### config.mk
export PLATFORM = ihp-sg13g2
export DESIGN_NAME = y_mdu
export DESIGN_NICKNAME = d
export VERILOG_FILES = /design/src/rtl/y_mdu.sv
export SDC_FILE = /design/constraint.sdc
export NUM_CORES = 1
export LEC_CHECK = 0
export BUFFER_PORTS_ARGS = -buffer_cell sg13g2_buf_2
export CELL_PAD_IN_SITES_DETAIL_PLACEMENT = 0
export CELL_PAD_IN_SITES_GLOBAL_PLACEMENT = 2
export CORE_MARGIN = 22
export CORE_UTILIZATION = 35
export CTS_CLUSTER_SIZE = 4
export DETAILED_ROUTE_END_ITERATION = 7
export PLACE_DENSITY = 0.76
export SYNTH_ARGS = -nofsm -noshare
export SYNTH_HDL_FRONTEND = slang
export SYNTH_SLANG_ARGS = --single-unit
### constraint.sdc
create_clock -name clk -period 2.73 [get_ports clk]
set_clock_uncertainty 0.15 [all_clocks]
set_input_delay 0.1365 -clock clk [delete_from_list [all_inputs] [get_ports clk]]
set_output_delay 0.1365 -clock clk [all_outputs]
set_load 0.01 [all_outputs]
### src/rtl/y_mdu.sv
// y_mdu: iterative multiply/divide unit for the EX stage.
// Shift-add multiply and restoring divide, one bit per clock, with a
// start/busy/done handshake. The signed variants (MULH, DIV, REM) are only
// built when the macro Y_MDU_SIGNED_EN is defined; otherwise op[2] is ignored.
module y_mdu #(
  parameter int WIDTH = 32,
  parameter int CNTW  = $clog2(WIDTH) + 1
) (
  input  logic             clk,
  input  logic             rst_n,
  input  logic             start,
  input  logic             kill,
  input  logic [2:0]       op,
  input  logic [WIDTH-1:0] a,
  input  logic [WIDTH-1:0] b,
  output logic             busy,
  output logic             done,
  output logic [WIDTH-1:0] z
);

  typedef enum logic [1:0] {IDLE, RUN, DONE} state_t;

  localparam logic [CNTW-1:0] LAST = CNTW'(WIDTH - 1);

  state_t            state;
  logic [CNTW-1:0]   cnt;
  // hi: product high half (multiply) or partial remainder (divide)
  // lo: multiplier being shifted out (multiply) or dividend/quotient (divide)
  logic [WIDTH-1:0]  hi;
  logic [WIDTH-1:0]  lo;
  logic [WIDTH-1:0]  opb;
  logic [1:0]        op_r;

  logic [WIDTH-1:0]  a_m;
  logic [WIDTH-1:0]  b_m;

  logic [WIDTH:0]    add_sum;
  logic [WIDTH-1:0]  mhi_n;
  logic [WIDTH-1:0]  mlo_n;
  logic [WIDTH:0]    shifted;
  logic [WIDTH-1:0]  trial;
  logic [WIDTH-1:0]  drem_n;
  logic [WIDTH-1:0]  dq_n;

  logic [2*WIDTH-1:0] prod;
  logic [WIDTH-1:0]   quo;
  logic [WIDTH-1:0]   rmd;
  logic [WIDTH-1:0]   rdz;
  logic [WIDTH-1:0]   res;
  logic [WIDTH-1:0]   res_dz;
  logic               div0;

`ifdef Y_MDU_SIGNED_EN
  logic neg_q;
  logic neg_r;

  function automatic logic [WIDTH-1:0] mag(input logic [WIDTH-1:0] v, input logic sgn);
    mag = (sgn && v[WIDTH-1]) ? -v : v;
  endfunction

  function automatic logic [WIDTH-1:0] fix_word(input logic [WIDTH-1:0] v, input logic neg);
    fix_word = neg ? -v : v;
  endfunction

  function automatic logic [2*WIDTH-1:0] fix_prod(input logic [2*WIDTH-1:0] v, input logic neg);
    fix_prod = neg ? -v : v;
  endfunction

  // Signed ops run on magnitudes; the most negative value maps onto itself,
  // which is still the correct unsigned magnitude.
  always_comb begin
    a_m = mag(a, op[2]);
    b_m = mag(b, op[2]);
  end
`else
  logic unused_sign;
  assign unused_sign = op[2];

  // Unsigned-only build: operands pass straight through.
  always_comb begin
    a_m = a;
    b_m = b;
  end
`endif

  // One multiply step and one restoring-divide step, evaluated every cycle.
  always_comb begin
    add_sum = {1'b0, hi} + (lo[0] ? {1'b0, opb} : '0);
    mhi_n   = add_sum[WIDTH:1];
    mlo_n   = {add_sum[0], lo[WIDTH-1:1]};
    shifted = {hi, lo[WIDTH-1]};
    // When shifted >= divisor the true difference is below the divisor,
    // so the WIDTH-bit wrap-around subtraction is exact.
    trial   = shifted[WIDTH-1:0] - opb;
    if (shifted >= {1'b0, opb}) begin
      drem_n = trial;
      dq_n   = {lo[WIDTH-2:0], 1'b1};
    end else begin
      drem_n = shifted[WIDTH-1:0];
      dq_n   = {lo[WIDTH-2:0], 1'b0};
    end
  end

  // Final result selection, including sign fix-up on the edge entering DONE.
  always_comb begin
    prod = {mhi_n, mlo_n};
    quo  = dq_n;
    rmd  = drem_n;
    rdz  = lo;
`ifdef Y_MDU_SIGNED_EN
    prod = fix_prod(prod, neg_q);
    quo  = fix_word(quo, neg_q);
    rmd  = fix_word(rmd, neg_r);
    rdz  = fix_word(rdz, neg_r);
`endif
    case (op_r)
      2'b00:   res = prod[WIDTH-1:0];
      2'b01:   res = prod[2*WIDTH-1:WIDTH];
      2'b10:   res = quo;
      default: res = rmd;
    endcase
    res_dz = op_r[0] ? rdz : '1;
    div0   = op_r[1] && (opb == '0);
  end

  // Control FSM and datapath registers; z only moves on entry to DONE or reset.
  always_ff @(posedge clk) begin
    if (!rst_n) begin
      state <= IDLE;
      busy  <= 1'b0;
      done  <= 1'b0;
      z     <= '0;
      cnt   <= '0;
      hi    <= '0;
      lo    <= '0;
      opb   <= '0;
      op_r  <= '0;
`ifdef Y_MDU_SIGNED_EN
      neg_q <= 1'b0;
      neg_r <= 1'b0;
`endif
    end else begin
      case (state)
        IDLE, DONE: begin
          done <= 1'b0;
          if (start) begin
            state <= RUN;
            busy  <= 1'b1;
            cnt   <= '0;
            hi    <= '0;
            lo    <= op[1] ? a_m : b_m;
            opb   <= op[1] ? b_m : a_m;
            op_r  <= op[1:0];
`ifdef Y_MDU_SIGNED_EN
            neg_q <= op[2] & (a[WIDTH-1] ^ b[WIDTH-1]);
            neg_r <= op[2] & a[WIDTH-1];
`endif
          end else begin
            state <= IDLE;
            busy  <= 1'b0;
          end
        end
        RUN: begin
          if (kill) begin
            state <= IDLE;
            busy  <= 1'b0;
          end else if (div0) begin
            z     <= res_dz;
            state <= DONE;
            busy  <= 1'b0;
            done  <= 1'b1;
          end else begin
            cnt <= cnt + 1'b1;
            hi  <= op_r[1] ? drem_n : mhi_n;
            lo  <= op_r[1] ? dq_n   : mlo_n;
            if (cnt == LAST) begin
              z     <= res;
              state <= DONE;
              busy  <= 1'b0;
              done  <= 1'b1;
            end
          end
        end
        default: begin
          state <= IDLE;
          busy  <= 1'b0;
          done  <= 1'b0;
        end
      endcase
    end
  end

endmodule

== Yosys cells after proc, flatten, opt, wreduce, memory -nomap -nowiden ==
Index checks and enable logic that the tools add are counted.

* $add $sub $neg: 3
* Bitwise operators: 1
* Reductions and logical operators: 12
* Muxes and demuxes: 35
* $lt $le $gt $ge: 1
* Eq/ne operators: 9

{| class="wikitable"
|+ Operator list
! kind !! number
|-
| $mux W32 || 15
|-
| $pmux W32 S2 || 2
|-
| $pmux W32 S3 || 1
|-
| $add A32 B32 Y33 || 1
|-
| $ge A33 B32 Y1 || 1
|-
| $logic_not A32 Y1 || 1
|-
| $sub A32 B32 Y32 || 1
|-
| $mux W6 || 3
|-
| $pmux W6 S2 || 1
|-
| $mux W1 || 8
|-
| $add A6 B1 Y6 const B || 1
|-
| $eq A6 B5 Y1 const B || 1
|-
| $mux W2 || 3
|-
| $ne A2 B2 Y1 const B || 3
|-
| $reduce_and A2 Y1 || 3
|-
| $eq A2 B1 Y1 const B || 2
|-
| $eq A2 B2 Y1 const B || 2
|-
| $logic_not A2 Y1 || 2
|-
| $ne A4 B4 Y1 const B || 1
|-
| $pmux W2 S2 || 1
|-
| $reduce_and A4 Y1 || 1
|-
| $reduce_bool A2 Y1 || 2
|-
| $reduce_and A3 Y1 || 1
|-
| $pmux W1 S2 || 1
|-
| 3 further kinds || 3
|}

* Flip-flop bits (word level): 140
* Word-level logic and storage cells: 70
* Output and inout bits: 34

== Depth between registers and ports, before layout ==
Gate-level depths: netlist (run 1).

* Depth after elaboration: 6
* Gate-level depth with buffers: 21

== Worst setup path after synthesis (run 1) ==
OpenSTA, ideal clock, no wires.

* Kind: register to register
* From: reg lo[31]
* To: reg z[9]
* Path slack: 0.316 ns
* Data arrival time: 2.125 ns
* Data required time: 2.441 ns
* Clock period less this slack: 2.414 ns
* Stages on the path, launching flop included: 21
* Cell sequence: dfrbpq_1 > buf_16 > nand3b_1 > buf_2 > nor2b_1 > or3_2 > buf_8 > a21oi_2 > or4_1 > buf_4 > a221oi_1 > o21ai_1 > buf_4 > a21o_2 > buf_8 > nand2_2 > buf_16 > or3_1 > xnor2_1 > mux4_1 > a221oi_1

* Word-level cells in the longest chain between the ends: 5
* Elaborated cells on any way between the ends: 6

{| class="wikitable"
|+ RTL lines
! element !! RTL line !! RTL
|-
| from (decl) || 30 || <nowiki>logic [WIDTH-1:0] lo;</nowiki>
|-
| from (signal assigned) || 151 || <nowiki>lo <= op[1] ? a_m : b_m;</nowiki>
|-
| from (signal assigned) || 175 || <nowiki>lo <= op_r[1] ? dq_n : mlo_n;</nowiki>
|-
| $sub A32 B32 Y32 / $ge A33 B32 Y1 (equally long branches) || 94, 95 ||
|-
| $mux W32 (*) || 95 || <nowiki>if (shifted >= {1'b0, opb}) begin</nowiki>
|-
| $pmux W32 S3 (*) || 116 || <nowiki>case (op_r)</nowiki>
|-
| $mux W32 (*) || 176 || <nowiki>if (cnt == LAST) begin</nowiki>
|-
| $mux W32 (*) || 167 || <nowiki>end else if (div0) begin</nowiki>
|-
| to (signal assigned) || 168 || <nowiki>z <= res_dz;</nowiki>
|-
| to (signal assigned) || 177 || <nowiki>z <= res;</nowiki>
|-
| to (decl) || 18 || <nowiki>output logic [WIDTH-1:0] z</nowiki>
|}

Mark *: on every way between the ends. The rest lies on a longest branch, timed or not. The select of a mux whose other input is x is not followed.
A chain may end at the register's enable or synchronous reset.

== Worst setup path after layout (run 1) ==
* From: reg lo[31]
* To: reg z[24]

Same word-level chain as after synthesis.

==> results.ini, run 1 <==
[clock_tree]
clock-root-buffer = buf_8
cts_buffers = 49
clockBufferDepth = 3
htreeDepth = 5
cts.sink_count = 139
clk_latency_ns = 0.39
clk_pin_slew_worst_paths_ns = 0.03
tritoncts = done

[synthesis]
yosys_warnings = 1
synth_area_leader_cell = dfrbpq_1
netlist_area_um2 = 25900
synth_compound_area_frac = 0.195
ys.flop_type = dfrbpq_1
synthMuxAreaShare = 0.0595
synth-simple-area-share = 0.296
ys_seq_elements = 139
synth_top_area_share = 0.263
ys_seq_area_frac = 0.263
synth_comb_area_leader = simple AND/OR/NAND/NOR gates
yosys-top-cells-area = dfrbpq_1 (26%), o21ai_1 (7.4%), nor2_1 (7.1%), nand2_1 (6.4%), a21oi_1 (6.4%)
avgSynthCellArea_um2 = 12.5
synthCells = 2070
synth_cell_types = 44
synthXorXnorAreaFrac = 0.0650

[route]
wl_metal3_um = 38600
routed_wl_um = 78500
initialDrtViolationCount = 892
vias_per_cell = 6.09
wl_per_cell_um = 30.5
via_count = 15700
drt-metal2-wl_um = 36400
routed.top_layer = Metal5
ant_nets = 0
drt_pass1_iterations = 5
dr_wl_metal4_um = 3460
drc_errors = 0

[cells_and_area]
design_area_um2 = 31300
layout_common_cells = buf_1 (311), nor2_1 (251), nand2_1 (229)
layout_commonest_cell = buf_1
antenna_cells = 0
fin_nets = 2634
fin_util = 0.430
drive_gt1_frac = 0.109
fillCellCount = 4743
ff_latch_area_um2 = 6830
area_growth_pct = 20.9
multiInputGateArea_um2 = 16100

[die]
rows = 71
tap_cells = 0
die_w_um = 316
die_area_um2 = 100000
ios = 105
start_util = 0.356
dieHeight_um = 316
placeableCoreArea_um2 = 72900

[power]
power_density_nw_per_um2 = 214
internal_power_w = 0.00512
ir_drop_uv = 4840
seq_power_share = 0.439
leakagePower_nw = 2730
swShare = 0.238
power_frac_clock = 0.386
combPwrFrac = 0.175
power.total_w = 0.00672
p_sw_w = 0.00160

[worst_setup_path]
worst-setup-path-type = reg -> reg
crit_arrival_ns = 2.75
rr_startpoint = lo[31]
worstRegToRegCells = 15
cp-start-kind = register
critPathRequiredTime_ns = 2.81
path_max_fanout = 8
r2r_slack_ns = 0.06
endpoint_kind = register
r2r-end = z[24]

[global_route]
antenna_found_initial = 0
gr-usage-all-layers = 0.102
grt_pass1_wl_um = 115000
overflow = 0
grt_max_degree = 17
grt_pass1_vias = 15700

[flow_run]
maxCapViolCount = 0

[timing]
hold_viol_final = 0
rsz0062_at_grt = true
fin_crit_sh = 0.977
hold_ws_ns = 0.0175
finalCriticalPeriod_ns = 2.67
drv_fanout = 1
max_freq_mhz = 375
fin_ws_ns = 0.0631
worst-slew-pin-transition_ns = 0.390
setup_viol = 0
maxSlewViolCount = 0
slew_headroom = 0.845

[min_path]
hold_path_end = opb[20]
whs_path_depth = 4
hold_path.class = in -> reg
hold_start = b[20]

[placed_design]
port_buffers = 103
gp_congestion = 0.528
hpwl_um = 63600
post-place-ws_ns = -0.0557
placed_cell_area_um2 = 27600

[run_status]
violations = fanout limit
outcome = finished, violations left

-- worst max-delay path by stage --
stage                       end   start  slack [ns]  cells after the start
after CTS                 z[29]  opb[2]       0.006                     16
after global placement    hi[6]  opb[4]       -0.03                     12
after floorplan            z[9]  lo[31]        0.32                     20
after detailed placement  z[23]  opb[0]       -0.06                     15
final                     z[24]  lo[31]        0.06                     15
after global routing      z[24]  opb[1]       -0.04                     16
-- metal layers --
| metal | up-vias | global-route usage |
|---|---|---|
| Metal5 | - | 0 |
| Metal4 | 4 | 0.00482 |
| Metal3 | 440 | 0.184 |
| Metal2 | 7254 | 0.223 |
| Metal1 | 7972 | - |
-- worst max-delay path: stages (launching register included) --
cell	delay, ns
dfrbpq_2	0.19
nand2b_2	0.12
a221oi_1	0.21
or3_2	0.16
a21oi_2	0.07
or4_1	0.25
a221oi_1	0.20
o21ai_1	0.13
a21o_2	0.20
nand2_2	0.05
buf_8	0.09
buf_8	0.09
nor2_2	0.04
xnor2_1	0.16
mux4_1	0.24
a221oi_1	0.17
-- layout make-up --
class / count / area share
multi-input combinational: 1591 / 0.513
sequential: 139 / 0.218
timing repair buffer: 567 / 0.174
clock buffer: 49 / 0.0480
tie: 139 / 0.0322
inverter: 76 / 0.0134
clock inverter: 11 / 0.00191
-- kinds of logic (layout without fill, tap and decap cells) --
| logic type | after synthesis | count (layout) |
|---|---|---|
| XOR/XNOR | 116 | 116 |
| AO/OA/AOI/OAI | 510 | 510 |
| other | 1 | 139 |
| AND/OR/NAND/NOR | 891 | 891 |
| multiplexers | 74 | 74 |
| buffers and inverters | 339 | 703 |
| flip-flops | 139 | 139 |
-- power groups by stage --
stage | sequential (W) | combinational, W | clock [W]
floorplan | 0.00290 | 0.000797 | 0
global placement | 0.00297 | 0.00102 | 0
detailed placement | 0.00297 | 0.00102 | 0
CTS | 0.00295 | 0.00113 | 0.00261
global route | 0.00296 | 0.00129 | 0.00271
finish | 0.00295 | 0.00117 | 0.00259
-- Yosys cell counts (21+ instances only) --
master	n
buf_4	26
buf_8	25
nor2b_1	34
xor2_1	36
a21oi_1	182
a221oi_1	38
buf_2	53
xnor2_1	80
a21o_1	30
and2_1	21
mux2_1	64
nand4_1	27
nand2b_1	71
a22oi_1	39
nand3_1	88
nor4_1	24
nor3_1	49
nand2_1	230
o21ai_1	212
dfrbpq_1	139
inv_1	74
nor2_1	252
buf_1	156
-- flip-flops by register name, indices dropped and copies added, names as in the netlist --
| name | flops |
|---|---|
| cnt | 6 |
| opb | 32 |
| hi | 32 |
| lo | 32 |
| done | 1 |
| state | 2 |
| op_r | 2 |
| z | 32 |
-- timing repair --
item,CTS,global route
hold buffers,94,0
setup buffers,4,42
setup endpoints to repair,19,71
pin swaps,4,59
gates resized for setup,1,50
hold endpoints to repair,66,0
-- per-stage QoR --
stage | cells | TNS, ns
2_1_floorplan | 2208 | 0
3_3_place_gp | 2372 | -0.0555
3_5_place_dp | 2372 | -0.115
4_1_cts | 2530 | 0
5_1_grt | 2572 | -0.187
6_report | 2572 | 0
(Power assumes the default switching activity.)
==> run 2: changes to the inputs <==
Settings changed: CORE_MARGIN 22 to 20, CORE_UTILIZATION 35 to 39, PLACE_DENSITY 0.76 to 0.84.
==> run 2 against run 1 <==
Register-to-register slack gained 0.07 ns. Via count grew 0.40%. Utilization grew 4.7 points. Maximum frequency grew 2.5%. Routed wire length shrank 1.8%. Non-clock buffer count shrank 38. Global-route usage grew 0.85 points. Final cell count shrank 1.5%. Sequential share of layout area grew 0.22 points. The flow still finishes with violations (fanout limit). Die area shrank 11%.
==> results.ini, run 2 (synthesis gave the netlist of run 1 again) <==
[run_status]
outcome = finished, violations left
violations = fanout limit

[clock_tree]
clk_latency_ns = 0.39
tritoncts = done
clockBufferDepth = 3
htreeDepth = 5
clock-root-buffer = buf_8
cts.sink_count = 139
clk_pin_slew_worst_paths_ns = 0.03
cts_buffers = 49

[cells_and_area]
fin_cells = 2534
layout_commonest_cell = buf_1
multiInputGateArea_um2 = 16100
fillCellCount = 4124
layout_common_cells = buf_1 (287), nor2_1 (250), nand2_1 (227)
fin_nets = 2596
area_growth_pct = 19.8
drive_gt1_frac = 0.108
ff_latch_area_um2 = 6840
antenna_cells = 0

[placed_design]
dp.cells = 2341
port_buffers = 103
gp_congestion = 0.533
hpwl_um = 61700
post-place-ws_ns = -0.128

[worst_setup_path]
endpoint = z[9]
slowest_delay_ns = 0.26
slowest_stage = dfrbpq_1
path_max_fanout = 7
endpoint_kind = register
worstRegToRegCells = 14
r2r_slack_ns = 0.13
path_cells = inv_1 > o21ai_1 > and4_1 > or4_1 > a221oi_1 > o21ai_1 > a21o_2 > nand2_2 > buf_8 > buf_1 > or3_1 > xnor2_1 > mux4_1 > a221oi_1
crit_arrival_ns = 2.70
worst-setup-path-type = reg -> reg
critPathLaunch = hi[5]
rr_startpoint = hi[5]
r2r-end = z[9]
cp-start-kind = register
critPathRequiredTime_ns = 2.83

[die]
start_util = 0.398
die_area_um2 = 88700
dieHeight_um = 298
tap_cells = 0
ios = 105
die_w_um = 298
placeableCoreArea_um2 = 65200
rows = 67

[power]
ir_drop_uv = 8080
leakagePower_nw = 2260
power_density_nw_per_um2 = 216

[route]
drt-metal2-wl_um = 35800
drt_pass1_iterations = 5
wl_per_cell_um = 30.4
dr_wl_metal4_um = 3820
wl_metal3_um = 37400
routed_wl_um = 77100
initialDrtViolationCount = 1049
drc_errors = 0
ant_nets = 0
vias_per_cell = 6.21
via_count = 15700

[timing]
fin_crit_sh = 0.953
drv_fanout = 1
slew_headroom = 0.741
finalCriticalPeriod_ns = 2.60
setup_viol = 0
fin_ws_ns = 0.128
worst-slew-pin-transition_ns = 0.651
rsz0062_at_grt = true
hold_viol_final = 0
max_freq_mhz = 384
maxSlewViolCount = 0

[global_route]
grt_pass1_vias = 15500
antenna_found_initial = 0
overflow = 0
gr-usage-all-layers = 0.111
grt_pass1_wl_um = 112000
grt_max_degree = 17

[min_path]
hold_path.class = in -> reg

[flow_run]
maxCapViolCount = 0

run 2: per-layer routing:
layer	part of all wire	GRT usage	up-vias
Metal2	0.46	0.250	7296
Metal5	0.00039	0	-
Metal4	0.049	0.00298	9
Metal3	0.49	0.194	524
Metal1	-	-	7904
run 2: cell type report:
| type | instances | area share |
|---|---|---|
| clock inverter | 11 | 0.00193 |
| sequential | 139 | 0.220 |
| timing repair buffer | 529 | 0.166 |
| multi-input combinational | 1591 | 0.518 |
| clock buffer | 49 | 0.0484 |
| inverter | 76 | 0.0134 |
| tie | 139 | 0.0325 |
run 2: worst min-delay path by stage:
stage	startpoint	depth (start not counted)	to
final	a[15]	7	lo[15]
after global routing	start	4	opb[31]
after global placement	z[22]	2	z[22]
after floorplan	op[0]	2	op_r[0]
after detailed placement	z[6]	2	z[6]
after CTS	start	4	opb[31]
run 2: timing repair:
item	in CTS	in global routing
setup buffers	0	42
gates cloned	0	0
pin swaps	0	32
gates resized for setup	3	50
hold buffers	91	1
endpoints found under the hold margin	59	1
endpoints found under the setup margin	10	71
run 2: where the power goes:
group          switching (W)  total [W]  internal [W]
Clock               0.000838    0.00259       0.00175
Combinational       0.000657    0.00115      0.000493
Sequential         0.0000983    0.00296       0.00286
Total                0.00159    0.00670       0.00511
run 2: stage by stage:
stage,instance area (um2),setup TNS [ns],hold slack [ns],power [W],util
final,31100,0,0.0215,0.00670,0.477
after global routing,31100,-0.188,0.0197,0.00692,0.477
after CTS,30500,0,0.00267,0.00664,0.468
after detailed placement,27400,-0.482,0.137,0.00398,0.421
after global placement,27400,-0.0754,0.135,0.00396,0.421
after floorplan,26900,0,0.0923,0.00369,-
run 2: critical path: cells and delay by family (launching register included):
kind	cells	cell delay, ns
AO/OA/AOI/OAI	5	0.70
XOR/XNOR	1	0.12
buffers and inverters	3	0.32
flip-flops	1	0.26
multiplexers	1	0.22
AND/OR/NAND/NOR	4	0.69
==> run 3: changes to the inputs <==
Settings changed: RECOVER_POWER from default to 100.
==> run 3 against run 2 <==
The run still ends with fanout limit unresolved. Combinational power barely moved. Die area did not move. Global-route usage did not move. Utilization fell by 0.21 points. Via count fell by 0.50%. Sequential cell count did not move. Worst hold slack got worse by 0.0022 ns. Largest cell class unchanged.
==> results.ini, run 3 (synthesis gave the netlist of run 1 again) <==
[run_status]
outcome = finished, violations left
violations = fanout limit

[global_route]
grt_pass1_vias = 15500
gr-usage-all-layers = 0.111
antenna_found_initial = 0
overflow = 0
grt_pass1_wl_um = 112000
grt_max_degree = 17

[power]
power_density_nw_per_um2 = 217
p_sw_w = 0.00159
seq_power_share = 0.442
swShare = 0.238
internal_power_w = 0.00510
leakagePower_nw = 2270
ir_drop_uv = 7890
power_frac_clock = 0.387
combPwrFrac = 0.171

[placed_design]
placed_cell_area_um2 = 27400
port_buffers = 103
hpwl_um = 61700
post-place-ws_ns = -0.128
gp_congestion = 0.533

[cells_and_area]
drive_gt1_frac = 0.0908
layout_common_cells = buf_1 (326), nor2_1 (251), nand2_1 (227)
fillCellCount = 4131
multiInputGateArea_um2 = 16100
ff_latch_area_um2 = 6840
layout_commonest_cell = buf_1
antenna_cells = 0
fin_nets = 2596
design_area_um2 = 30900
fin_util = 0.474
area_growth_pct = 19.3

[worst_setup_path]
rr_startpoint = hi[5]
r2r-end = z[9]
critPathRequiredTime_ns = 2.83
cp-start-kind = register
crit_arrival_ns = 2.78
worstRegToRegCells = 14
path_max_fanout = 7
worst-setup-path-type = reg -> reg
endpoint_kind = register
r2r_slack_ns = 0.05

[timing]
maxSlewViolCount = 0
finalCriticalPeriod_ns = 2.68
hold_ws_ns = 0.0193
worst-slew-pin-transition_ns = 0.627
fin_tns_setup_ns = 0
fin_ws_ns = 0.0527
drv_fanout = 1
setup_viol = 0
hold_viol_final = 0
max_freq_mhz = 374
slew_headroom = 0.750
rsz0062_at_grt = true
fin_crit_sh = 0.981

[clock_tree]
tritoncts = done
cts_buffers = 49
htreeDepth = 5
clock-root-buffer = buf_8
cts.sink_count = 139
clockBufferDepth = 3
clk_pin_slew_worst_paths_ns = 0.03
clk_latency_ns = 0.39

[die]
ios = 105
dieHeight_um = 298
die_w_um = 298
rows = 67
placeableCoreArea_um2 = 65200
tap_cells = 0
die_area_um2 = 88700
start_util = 0.398

[route]
wl_per_cell_um = 30.4
routed_wl_um = 77000
drc_errors = 0
initialDrtViolationCount = 996
ant_nets = 0
via_count = 15700
drt_pass1_iterations = 5
vias_per_cell = 6.18

[flow_run]
maxCapViolCount = 0

[min_path]
hold_start = a[15]
hold_path.class = in -> reg
whs_path_depth = 7
hold_path_end = lo[15]

run 3: worst max path at each step:
stage | from | end | slack [ns] | cells after the start
after floorplan | lo[31] | z[9] | 0.32 | 20
after global placement | lo[0] | z[29] | -0.05 | 14
after detailed placement | lo[0] | z[29] | -0.13 | 15
after CTS | lo[0] | z[29] | 0.03 | 15
after global routing | hi[10] | z[18] | -0.08 | 16
final | hi[5] | z[9] | 0.05 | 14
run 3: power by group through the flow:
stage	Clock, W	Sequential (W)	Combinational (W)
after floorplan	0	0.00290	0.000797
after global placement	0	0.00298	0.000985
after detailed placement	0	0.00298	0.000998
after CTS	0.00259	0.00296	0.00109
after global routing	0.00270	0.00297	0.00125
final	0.00259	0.00296	0.00114
run 3: final cells by class:
| cell class | instances | area share |
|---|---|---|
| Multi-Input combinational cell | 1591 | 0.519 |
| Sequential cell | 139 | 0.221 |
| Timing Repair Buffer | 529 | 0.163 |
| Clock buffer | 49 | 0.0487 |
| Tie cell | 139 | 0.0326 |
| Inverter | 76 | 0.0135 |
| Clock inverter | 11 | 0.00194 |
run 3: through the flow:
stage,power [W],cells
2_1_floorplan,0.00369,2208
3_3_place_gp,0.00396,2341
3_5_place_dp,0.00398,2341
4_1_cts,0.00664,2492
5_1_grt,0.00692,2534
6_report,0.00669,2534
run 3: worst max-delay path, cell delays in order (launching register included):
cell and delay [ns]:
dfrbpq_1 0.26, inv_1 0.14, o21ai_1 0.16, and4_1 0.21, or4_1 0.20, a221oi_1 0.13
o21ai_1 0.15, a21o_1 0.17, nand2_2 0.12, buf_1 0.13, buf_1 0.08, or3_1 0.17
xnor2_1 0.12, mux4_1 0.22, a221oi_1 0.12
run 3: metal layers:
metal	vias up	routed length [um]	part of all wire	global-route usage
Metal4	10	3740	0.049	0.00298
Metal3	491	37300	0.48	0.194
Metal5	-	91	0.0012	0
Metal2	7251	35900	0.47	0.250
Metal1	7902	-	-	-
run 3: repair_timing:
item	4_1_cts	5_1_grt
hold endpoints to repair	59	1
hold buffers	91	1
cloned	0	0
setup buffers	0	42
setup endpoints to repair	10	71
pin swaps	0	32
resized for setup	3	50
